[src/rtl/serial_subtractor.sv]
// Bit-serial LSB-first subtractor: diff = a - b - b_in over WIDTH cycles, valid/ready on both sides.
// Define SERIAL_SUBTRACTOR_OVF_EN to compute signed overflow; otherwise ovf_o is tied low.
module serial_subtractor #(
  parameter int unsigned WIDTH = 8
) (
  input  logic             clk_i,
  input  logic             rst_ni,
  input  logic             in_valid_i,
  output logic             in_ready_o,
  input  logic [WIDTH-1:0] a_i,
  input  logic [WIDTH-1:0] b_i,
  input  logic             b_in_i,
  output logic             out_valid_o,
  input  logic             out_ready_i,
  output logic [WIDTH-1:0] diff_o,
  output logic             b_out_o,
  output logic             ovf_o
);

  localparam int unsigned CntW = (WIDTH > 1) ? $clog2(WIDTH) : 1;

  typedef enum logic [1:0] {StIdle, StShift, StDone} state_e;

  state_e            state_q, state_d;
  logic [WIDTH-1:0]  a_q, a_d, b_q, b_d, work_q, work_d, diff_q, diff_d;
  logic [CntW-1:0]   cnt_q, cnt_d;
  logic              br_q, br_d, b_out_q, b_out_d;
  logic              a0, b0, d_bit, br_next, last;

  assign a0      = a_q[0];
  assign b0      = b_q[0];
  assign d_bit   = a0 ^ b0 ^ br_q;
  assign br_next = (~a0 & b0) | (~(a0 ^ b0) & br_q);
  assign last    = (cnt_q == CntW'(WIDTH - 1));

  always_comb begin
    state_d = state_q;
    a_d     = a_q;
    b_d     = b_q;
    work_d  = work_q;
    cnt_d   = cnt_q;
    br_d    = br_q;
    diff_d  = diff_q;
    b_out_d = b_out_q;
    unique case (state_q)
      StIdle: begin
        if (in_valid_i) begin
          a_d     = a_i;
          b_d     = b_i;
          br_d    = b_in_i;
          cnt_d   = '0;
          work_d  = '0;
          state_d = StShift;
        end
      end
      StShift: begin
        a_d    = a_q >> 1;
        b_d    = b_q >> 1;
        br_d   = br_next;
        work_d = {d_bit, work_q[WIDTH-1:1]};
        cnt_d  = cnt_q + CntW'(1);
        // Result registers update only here, so intermediate shifts never reach the outputs.
        if (last) begin
          diff_d  = {d_bit, work_q[WIDTH-1:1]};
          b_out_d = br_next;
          state_d = StDone;
        end
      end
      StDone: begin
        if (out_ready_i) state_d = StIdle;
      end
      default: state_d = StIdle;
    endcase
  end

  always_ff @(posedge clk_i or negedge rst_ni) begin
    if (!rst_ni) begin
      state_q <= StIdle;
      a_q     <= '0;
      b_q     <= '0;
      work_q  <= '0;
      cnt_q   <= '0;
      br_q    <= 1'b0;
      diff_q  <= '0;
      b_out_q <= 1'b0;
    end else begin
      state_q <= state_d;
      a_q     <= a_d;
      b_q     <= b_d;
      work_q  <= work_d;
      cnt_q   <= cnt_d;
      br_q    <= br_d;
      diff_q  <= diff_d;
      b_out_q <= b_out_d;
    end
  end

`ifdef SERIAL_SUBTRACTOR_OVF_EN
  logic ovf_q, ovf_d;

  // On the final shift br_q is the borrow into the MSB stage and br_next the borrow out of it.
  always_comb begin
    ovf_d = ovf_q;
    if (state_q == StShift && last) ovf_d = br_q ^ br_next;
  end

  always_ff @(posedge clk_i or negedge rst_ni) begin
    if (!rst_ni) ovf_q <= 1'b0;
    else         ovf_q <= ovf_d;
  end

  assign ovf_o = ovf_q;
`else
  assign ovf_o = 1'b0;
`endif

  assign in_ready_o  = (state_q == StIdle);
  assign out_valid_o = (state_q == StDone);
  assign diff_o      = diff_q;
  assign b_out_o     = b_out_q;

endmodule

[config.mk]
export PLATFORM = asap7
export DESIGN_NAME = serial_subtractor
export DESIGN_NICKNAME = d
export VERILOG_FILES = /design/src/rtl/serial_subtractor.sv
export SDC_FILE = /design/constraint.sdc
export NUM_CORES = 1
export LEC_CHECK = 0
export ABC_AREA = 1
export ABC_CLOCK_PERIOD_IN_PS = 138
export BUFFER_PORTS_ARGS = -buffer_cell BUFx3_ASAP7_75t_R
export CAP_MARGIN = 15
export CORE_MARGIN = 0.5
export CORE_UTILIZATION = 53
export CORNER = BC
export CTS_CLUSTER_SIZE = 10
export DETAILED_ROUTE_END_ITERATION = 16
export PLACE_DENSITY = 0.78
export RECOVER_POWER = 50
export SETUP_SLACK_MARGIN = 10.0
export SLEW_MARGIN = 20
export SYNTH_ARGS = -nofsm -noshare
export SYNTH_HDL_FRONTEND = slang
export SYNTH_SLANG_ARGS = --single-unit
[constraint.sdc]
# times in ps, capacitances in fF
create_clock -name clk_i -period 138 [get_ports clk_i]
set_input_delay 27.6 -clock clk_i [delete_from_list [all_inputs] [get_ports clk_i]]
set_output_delay 27.6 -clock clk_i [all_outputs]
set_load 5 [all_outputs]
; ---- After elaboration in Yosys (flattened, before gate mapping)
; Index checks and enable logic that the tools add are counted.
[word_totals]
romBits = 0
wordCells = 41
ram_bits = 0
input_bits = 21
memories = 0
out_inout_bits = 12
latch_bits = 0
ff_bits = 39
[op_classes]
mul = 0
n_eq_ne = 6
n_mux = 14
n_shift = 0
n_div = 0
bitwise = 7
addsub = 1
n_lt_le_gt_ge = 0
reduce_logical = 5
[ops]
columns = op, count
row1 = 8-bit one-hot mux with 2 select lines, 3
row2 = 8-bit 2-to-1 mux, 3
row3 = 2-bit 2-to-1 mux, 3
row4 = 2-bit one-hot mux with 3 select lines, 1
row5 = 3-bit one-hot mux with 2 select lines, 1
row6 = "2-bit inequality test, second input constant", 2
row7 = 2-bit AND reduction, 2
row8 = "3-bit by 1-bit adder with 3-bit output, second input constant", 1
row9 = "3-bit == test, second input constant", 1
row10 = 3-bit 2-to-1 mux, 1
row11 = 3-bit AND reduction, 1
row12 = 1-bit AND, 2
row13 = "2-bit by 1-bit == test with 1-bit output, second input constant", 1
row14 = "2-bit == test, second input constant", 1
row15 = 2-bit logical NOT, 1
row16 = "2-bit by 1-bit inequality test with 1-bit output, second input constant", 1
row17 = 1-bit NOT, 2
row18 = 1-bit one-hot mux with 2 select lines, 1
row19 = 2-bit nonzero test, 1
row20 = 1-bit bitwise XOR, 2
row21 = 1-bit 2-to-1 mux, 1
row22 = 1-bit OR, 1

; ---- Logic depth before layout (Yosys ltp)
; Gate-level depths: netlist of run 1.
[logic_depth]
ltp_word = 5
mapped_depth = 6
mapped_depth_nobuf = 5

; ---- Worst setup path before layout of run 1
; No wires, ideal clock.
[synth_path]
path_type = reg-to-output
startpoint = register state_q[0]
endpoint = output port out_valid_o
required_time_ps = 110.4
slack_ps = -15.0
path_stages_with_launch = 5
arrival_time_ps = 125.4
cell_sequence = DFFASRHQNx1 -> BUFx6f -> INVx3 -> BUFx12f -> NOR2x1
[synth_between]
elab_chain_cells = 1
[synth_rtl]
columns = item, line
row1 = start: declaration, 24  ; state_e state_q, state_d;
row2 = start signal: assignment, 78  ; state_q <= StIdle;
row3 = start signal: assignment, 87  ; state_q <= state_d;
row4 = 2-bit == test, 118  ; assign out_valid_o = (state_q == StDone);
row5 = end: declaration, 13  ; output logic out_valid_o,
; No other way between the ends.

; ---- Final worst setup path of run 1
[layout_path]
startpoint = register state_q[1]
endpoint = output port in_ready_o
[layout_between]
elab_chain_cells = 1
[layout_rtl]
columns = item, line
row1 = 2-bit logical NOT, 117  ; assign in_ready_o = (state_q == StIdle);
row2 = end: declaration, 9  ; output logic in_ready_o,
; No other way between the ends.

==> results of run 1 <==
registers in the layout, summed over array words and instances, names as in the netlist:
signal	flops
a_q	8
b_q	8
diff_o	8
work_q	7
cnt_q	3
state_q	2
b_out_o	1
br_q	1
critical path, delay by kind of cell, from the launching register on:
family	cells	cell delay (ps)
buf+inv	3	46
flops	1	47
simple gates	1	13
power breakdown:
group	total, mW	internal [mW]	leakage, nW	switching [mW]
logic	2.37	1.13	23.8	1.24
clock network	0.227	0.0643	0.397	0.162
registers	0.838	0.681	4.36	0.157
total	3.43	1.88	28.5	1.55
what timing repair did:
| action | in CTS | in global routing |
|---|---|---|
| pin swaps | 8 | 4 |
| endpoints found under the setup margin | 49 | 49 |
| resized for setup | 60 | 5 |
| cloned | 3 | 0 |
| hold endpoints to repair | 40 | 0 |
| hold buffers | 3 | 0 |
| setup buffers | 28 | 10 |
cell type report:
cell class	count	area [sq um]
clock buffers	5	0.3645
well taps	58	1.691
multi-input cells	133	16.94
flip-flops and latches	38	14.41
repair buffers	103	11.49
tie cells	39	1.706
clock inverters	3	0.2479
fillers	272	12.99
inverters	55	2.624
repair inverters	1	0.1166
cells in the final DEF (no fill, tap or decap):
master	Yosys	layout
AO21x1	2	2
BUFx2	3	9
TIEHIx1	1	38
OA21x2	1	1
NAND2x1	29	26
OAI22x1	9	9
BUFx12f	1	3
NOR2x2	1	10
INVx5	0	1
NOR2x1	18	9
NOR3x2	1	1
BUFx3	5	61
AND2x4	0	1
INVx2	0	2
BUFx5	0	1
INVx4	1	1
INVx3	2	2
DFFASRHQNx1	38	38
XNOR2x2	1	1
BUFx6f	2	34
NAND2x2	1	4
INVx6	0	3
OAI21x1	26	26
FAx1	1	1
AOI21x1	16	16
INVx1	52	50
AND3x1	2	2
NAND3x2	0	4
TIELOx1	1	1
NAND3x1	24	20
worst paths after layout:
check | startpoint | to | slack, ps | cells past startpoint
max in group asynchronous | rst_ni | diff_o[4] | 91 | 2
min in group asynchronous | rst_ni | b_q[2] | 14 | 2
setup / recovery | state_q[1] | in_ready_o | -37 | 4
hold reg to reg | work_q[1] | work_q[1] | 38 | 1
setup reg to reg | state_q[0] | b_q[3] | -35 | 7
hold / removal | a_i[7] | a_q[7] | 5 | 4
through the flow:
step                area [sq um]  hold WS (ps)
finish                     49.59         4.879
global route               49.59         2.308
CTS                        48.42         3.682
detailed placement         41.99         37.82
global placement           41.99         37.56
floorplan                  36.90         10.70
kinds of logic (layout without fill, tap and decap cells):
| kind of cell | count (synthesis) | after routing | share of synthesized area (%) |
|---|---|---|---|
| xor+xnor | 1 | 1 | 0.4671 |
| flops | 38 | 38 | 41.95 |
| other cells | 2 | 39 | 0.2548 |
| compound gates | 54 | 54 | 18.90 |
| fa+ha+maj | 1 | 1 | 0.5945 |
| simple gates | 77 | 77 | 25.65 |
| buf+inv | 70 | 167 | 12.19 |
metal layers:
| metal | vias to the layer above | wire (um) |
|---|---|---|
| M7 | - | 0 |
| M6 | 0 | 0 |
| M5 | 0 | 20 |
| M4 | 29 | 71 |
| M3 | 192 | 380 |
| M2 | 1441 | 249 |
| M1 | 966 | - |
==> run metrics, run 1 <==
RD Place Congestion=roughly 0.52; top-count cell post-synth=INVx1; final core utilization=between 70% and 80%; global-route wire length before repair=1133 um; Worst Slack Setup Final=-37.00 ps; CTS tree=done; Slew Viols, Final=0; run status=finished with violations; Crit Path Category=reg -> out; static leakage=between 20 and 30 nW; share of synthesized registers carrying an async set or reset=100.0%; Top FF cell, synth=DFFASRHQNx1; Clock Skew=~4.2 ps; crit path time final=roughly 180 ps; DIE AREA=roughly 80 sq um; Routed WL=approximately 720 um; CP arrival=147 ps; Post-synth top cells=52 x INVx1, 38 x DFFASRHQNx1, 29 x NAND2x1; Cell Area, Synth=about 34 sq um; Die Ht=~9 um; CTS buffer count=5; Final Hold Vio Count=0; Max-cap violations=0; num rows=29; DRC=0; vias per cell=approximately 6.0; CTS sink cnt=38; core area=between 60 and 70 sq um; GRT busiest layer=M2; top post-synthesis cells by area=DFFASRHQNx1 42%, NAND3x1 11%, OAI21x1 8.8%, NAND2x1 7.4%, INVx1 6.6%; measured slew at the worst slew-check pin=between 100 and 150 ps; critical path launch point type=flop; pre-CTS setup slack=-6.255 ps; first-pass detailed-route iteration total=4; Crit. End Element=primary output; cell taking the most area after synthesis=DFFASRHQNx1; Fin Setup TNS=-1069 ps; largest net degree at the start of global routing=39; nets@finish=roughly 400; cell mode on critical path=BUFx6f; violated checks=setup timing; ratio of cells with drive above 1 in the final layout=~37%; Mapped Cells=243; pwr/cell area=around 69000 nW/um^2; Final Total Pwr=between 3 and 4 mW; Cells after DPL=383; Horiz. Die Dim=9.048 um; HPWL Detailed=405.6 um; total track usage=11.45%; relative slew slack=~59%; Starting Density=between 50% and 60%; average wire per standard cell=1.657 um; Clk Latency, worst-skew pair=between 40 and 50 ps; Tcrit/Tclk final=126.8%; Avg Inst Size Synth=between 0.1 and 0.15 sq um; Peak Freq=between 5000 and 6000 MHz; Iter 0 DRT Violations=37; M3 GRT Util=a little under a quarter; remaining antenna violation count=0; CP max-delay cell=DFFASRHQNx1; distinct cell type count after synthesis=26; Max IR drop VDD=around 17 mV; worst stage delay on the critical path=47 ps; register bit total from synthesis=38; vias in the first global route=between 2000 and 2500; unrepaired setup endpoints after global routing=yes; root buf cell=BUFx2; register area share after synthesis=between 40% and 50%; Worst Path Required=around 110 ps; IO Count=33; GR Overflow Total=0; post-synth top area share=roughly two fifths; Synth-to-Final Area Change=44.42%; clock slew at reported path FFs=between 20 and 30 ps; vias after detailed routing=2628; CP Max Fanout=2; GR Util M2=26.27%; yosys warns=1; htree depth=2; M4 GRT Util=under 10%; hold crit path type=in -> reg; CTS max path bufs=2; count of final setup violators=between 40 and 50; IO buf count=31; Post-Layout Cell Count=roughly 440; worst path cell trace=BUFx3 > BUFx6f > AND2x4 > BUFx6f; Ant. Diodes=0
(Power assumes the default switching activity.)
==> inputs of run 2 (changes only) <==
ABC_AREA = not set   (was 1)
CORE_UTILIZATION = 51   (was 53)
PLACE_DENSITY = 0.77   (was 0.78)
==> run 2 against run 1 <==
The flow still finishes with violations (setup timing). Global-route usage is 0.39 points lower. Core utilization shrank 5.9 points. Critical path type unchanged. Register-to-register slack about the same. Critical endpoint is now out_valid_o. Die area down 15%. Flip-flop and latch count did not move. First-iteration DRC count down 2.7%. Synthesized cell count fell by 24%. Setup slack lost 9.7 ps. Clock skew shrank 0.31 ps.
==> run metrics, run 2 <==
HPWL Detailed=roughly 330 um; Tcrit/Tclk final=133.9%; Synth-to-Final Area Change=41.50%; Cells after DPL=roughly 310; cell taking the most area after synthesis=DFFASRHQNx1; M3 WL=between 200 and 300 um; Crit. End Element=primary output; Clock Skew=~3.9 ps; CP arrival=157 ps; Worst Path Required=110 ps; clock share of power=approximately 8.0%; Top FF cell, synth=DFFASRHQNx1; static leakage=21.17 nW; R2R Setup Slk=-35 ps; Avg Inst Size Synth=approximately 0.15 sq um; count of final setup violators=just under 50; relative slew slack=58.08%; Logic pwr share=just over 60%; CTS sink cnt=38; root buf cell=BUFx2; Clk Latency, worst-skew pair=about 40 ps; total track usage=~11%; Hold Path Depth=3; Mapped Cells=184; RD Place Congestion=about 0.48; DIE AREA=between 60 and 70 sq um; hold crit path type=in -> reg; measured slew at the worst slew-check pin=between 100 and 150 ps; Peak Freq=5414 MHz; first-pass detailed-route iteration total=4; Ant. Diodes=0; CTS tree=done; Max IR drop VDD=about 14 mV; clock slew at reported path FFs=about 29 ps; commonest non-fill, non-tap cells in the layout=55 x BUFx3, 38 x DFFASRHQNx1, 38 x TIEHIx1; XOR/XNOR Fraction of Synth Area=0%; Post-synth top cells=38 x DFFASRHQNx1, 31 x INVx1, 14 x AOI21x1, 14 x OA211x2, 14 x OR3x1; Crit Path Category=reg -> out; Fin Setup TNS=-1120 ps; Final Total Pwr=~2.7 mW; Final Hold Vio Count=0; net switching power=roughly 1.1 mW; vias per cell=around 6; wl on M2=about 190 um; register area share after synthesis=between 50% and 60%; largest family of logic cells by synthesized area=compound AO/OA/AOI/OAI gates; top post-synthesis cells by area=DFFASRHQNx1 52%, AOI21x1 5.9%, OA211x2 5.9%, INVx1 4.9%, OA21x2 4.8%; pwr/cell area=70390 nW/um^2; unrepaired setup endpoints after global routing=yes; CP Max Fanout=3; Post-Layout Cell Count=roughly 350; Reg power frac=between 30 and 40%; Compound-Gate Fraction of Synth Area=about a quarter; nets@finish=320; vias after detailed routing=2116; htree depth=2; num rows=27; global-route wire length before repair=921 um; vias in the first global route=1957; Worst Slack Setup Final=-46.72 ps; GR Overflow Total=0; Starting Density=between 50% and 60%; routed wl M4=between 70 and 80 um; register bit total from synthesis=38; Internal Power=1.672 mW; distinct cell type count after synthesis=27; DRC=0; critical path launch point type=flop; pre-CTS setup slack=-20.70 ps; Iter 0 DRT Violations=36; ratio of cells with drive above 1 in the final layout=approximately 43%; crit path time final=~180 ps; share of synthesized registers carrying an async set or reset=between 90% and 100%; adder-cell area share of the yosys netlist=less than 1%; Die Ht=8.348 um; IO buf count=31; CTS max path bufs=2; top-count cell post-synth=DFFASRHQNx1; largest net degree at the start of global routing=39; final core utilization=73.33%; Slew Viols, Final=0; violated checks=setup timing; simple-gate portion of the synthesized area=roughly an eighth; R2R cell count=6; switching part of the total=roughly 39%; Max-cap violations=0; average wire per standard cell=1.623 um; most common cell after layout, fill and taps aside=BUFx3; Cell Area, Synth=27.54 sq um; Horiz. Die Dim=approximately 8.3 um; CTS buffer count=5; post-synth top area share=52.30%; core area=~53 sq um; Routed WL=approximately 570 um; IO Count=33; yosys warns=1; Filler Cell Count=250; run status=finished with violations; remaining antenna violation count=0
run 2: cell count changes after synthesis, sizes merged, moves of 3 or more:
cell | previous run | this run
NAND3 | 24 | 0
OA211 | 0 | 14
NAND2 | 30 | 9
OA21 | 1 | 13
OAI22 | 9 | 6
NOR2 | 19 | 5
OAI21 | 26 | 4
BUF | 15 | 12
AND2 | 1 | 4
OR3 | 0 | 15
AO21 | 2 | 8
INV | 55 | 33
run 2: timing repair:
action / in CTS / in global routing
resized for setup: 27 / 6
cloned: 8 / 0
hold endpoints to repair: 38 / 2
setup buffers: 17 / 7
endpoints found under the setup margin: 49 / 49
pin swaps: 12 / 10
hold buffers: 1 / 1
run 2: through the flow:
step           hold slack [ps]  area [sq um]
3_3_place_gp             38.32         34.42
5_1_grt                 0.8230         38.97
4_1_cts                  1.959         38.30
3_5_place_dp             39.25         34.42
2_1_floorplan            10.70         29.85
6_report                 2.296         38.97
run 2: cells by family (layout without fill, tap and decap cells):
logic type	Yosys count	in the layout
compound gates	60	62
fa+ha+maj	1	1
buf+inv	45	117
flops	38	38
other cells	2	39
simple gates	38	42
run 2: per-layer routing:
layer,vias to the layer above,share of wire (%),track usage [%]
M4,19,13,3.825
M7,-,0,0
M5,0,2.1,2.792
M2,1128,32,25.37
M6,0,0,0
M3,166,52,22.25
M1,803,-,-
run 2: cell type report:
| type | instances | area (sq um) | area share, % |
|---|---|---|---|
| repair inverters | 1 | 0.08748 | 0.2245 |
| flip-flops and latches | 38 | 14.41 | 36.96 |
| clock buffers | 5 | 0.3645 | 0.9353 |
| inverters | 33 | 1.575 | 4.040 |
| repair buffers | 75 | 7.480 | 19.19 |
| multi-input cells | 105 | 11.53 | 29.59 |
| tie cells | 39 | 1.706 | 4.377 |
| well taps | 54 | 1.575 | 4.040 |
| clock inverters | 3 | 0.2479 | 0.6360 |
run 2: worst paths after layout:
path                             start     endpoint
min in group asynchronous       rst_ni       a_q[1]
max in group asynchronous       rst_ni    work_q[7]
min                        out_ready_i   state_q[1]
min reg2reg                  work_q[1]    work_q[1]
max                         state_q[1]  out_valid_o
max reg2reg                 state_q[1]       b_q[6]
run 2: critical path: stages (launching register included):
cell and delay, ps:
DFFASRHQNx1 51, BUFx6f 20, INVx8 6, BUFx6f 11, AND2x4 13, BUFx6f 13
run 2: power by group through the flow:
stage                     Clock, mW  Combinational, mW  Sequential [mW]
after CTS                     0.219               1.60            0.855
final                         0.218               1.67            0.856
after floorplan                   0               1.13            0.863
after global placement            0               1.35            0.867
after detailed placement          0               1.36            0.872
after global routing          0.230               1.73            0.869
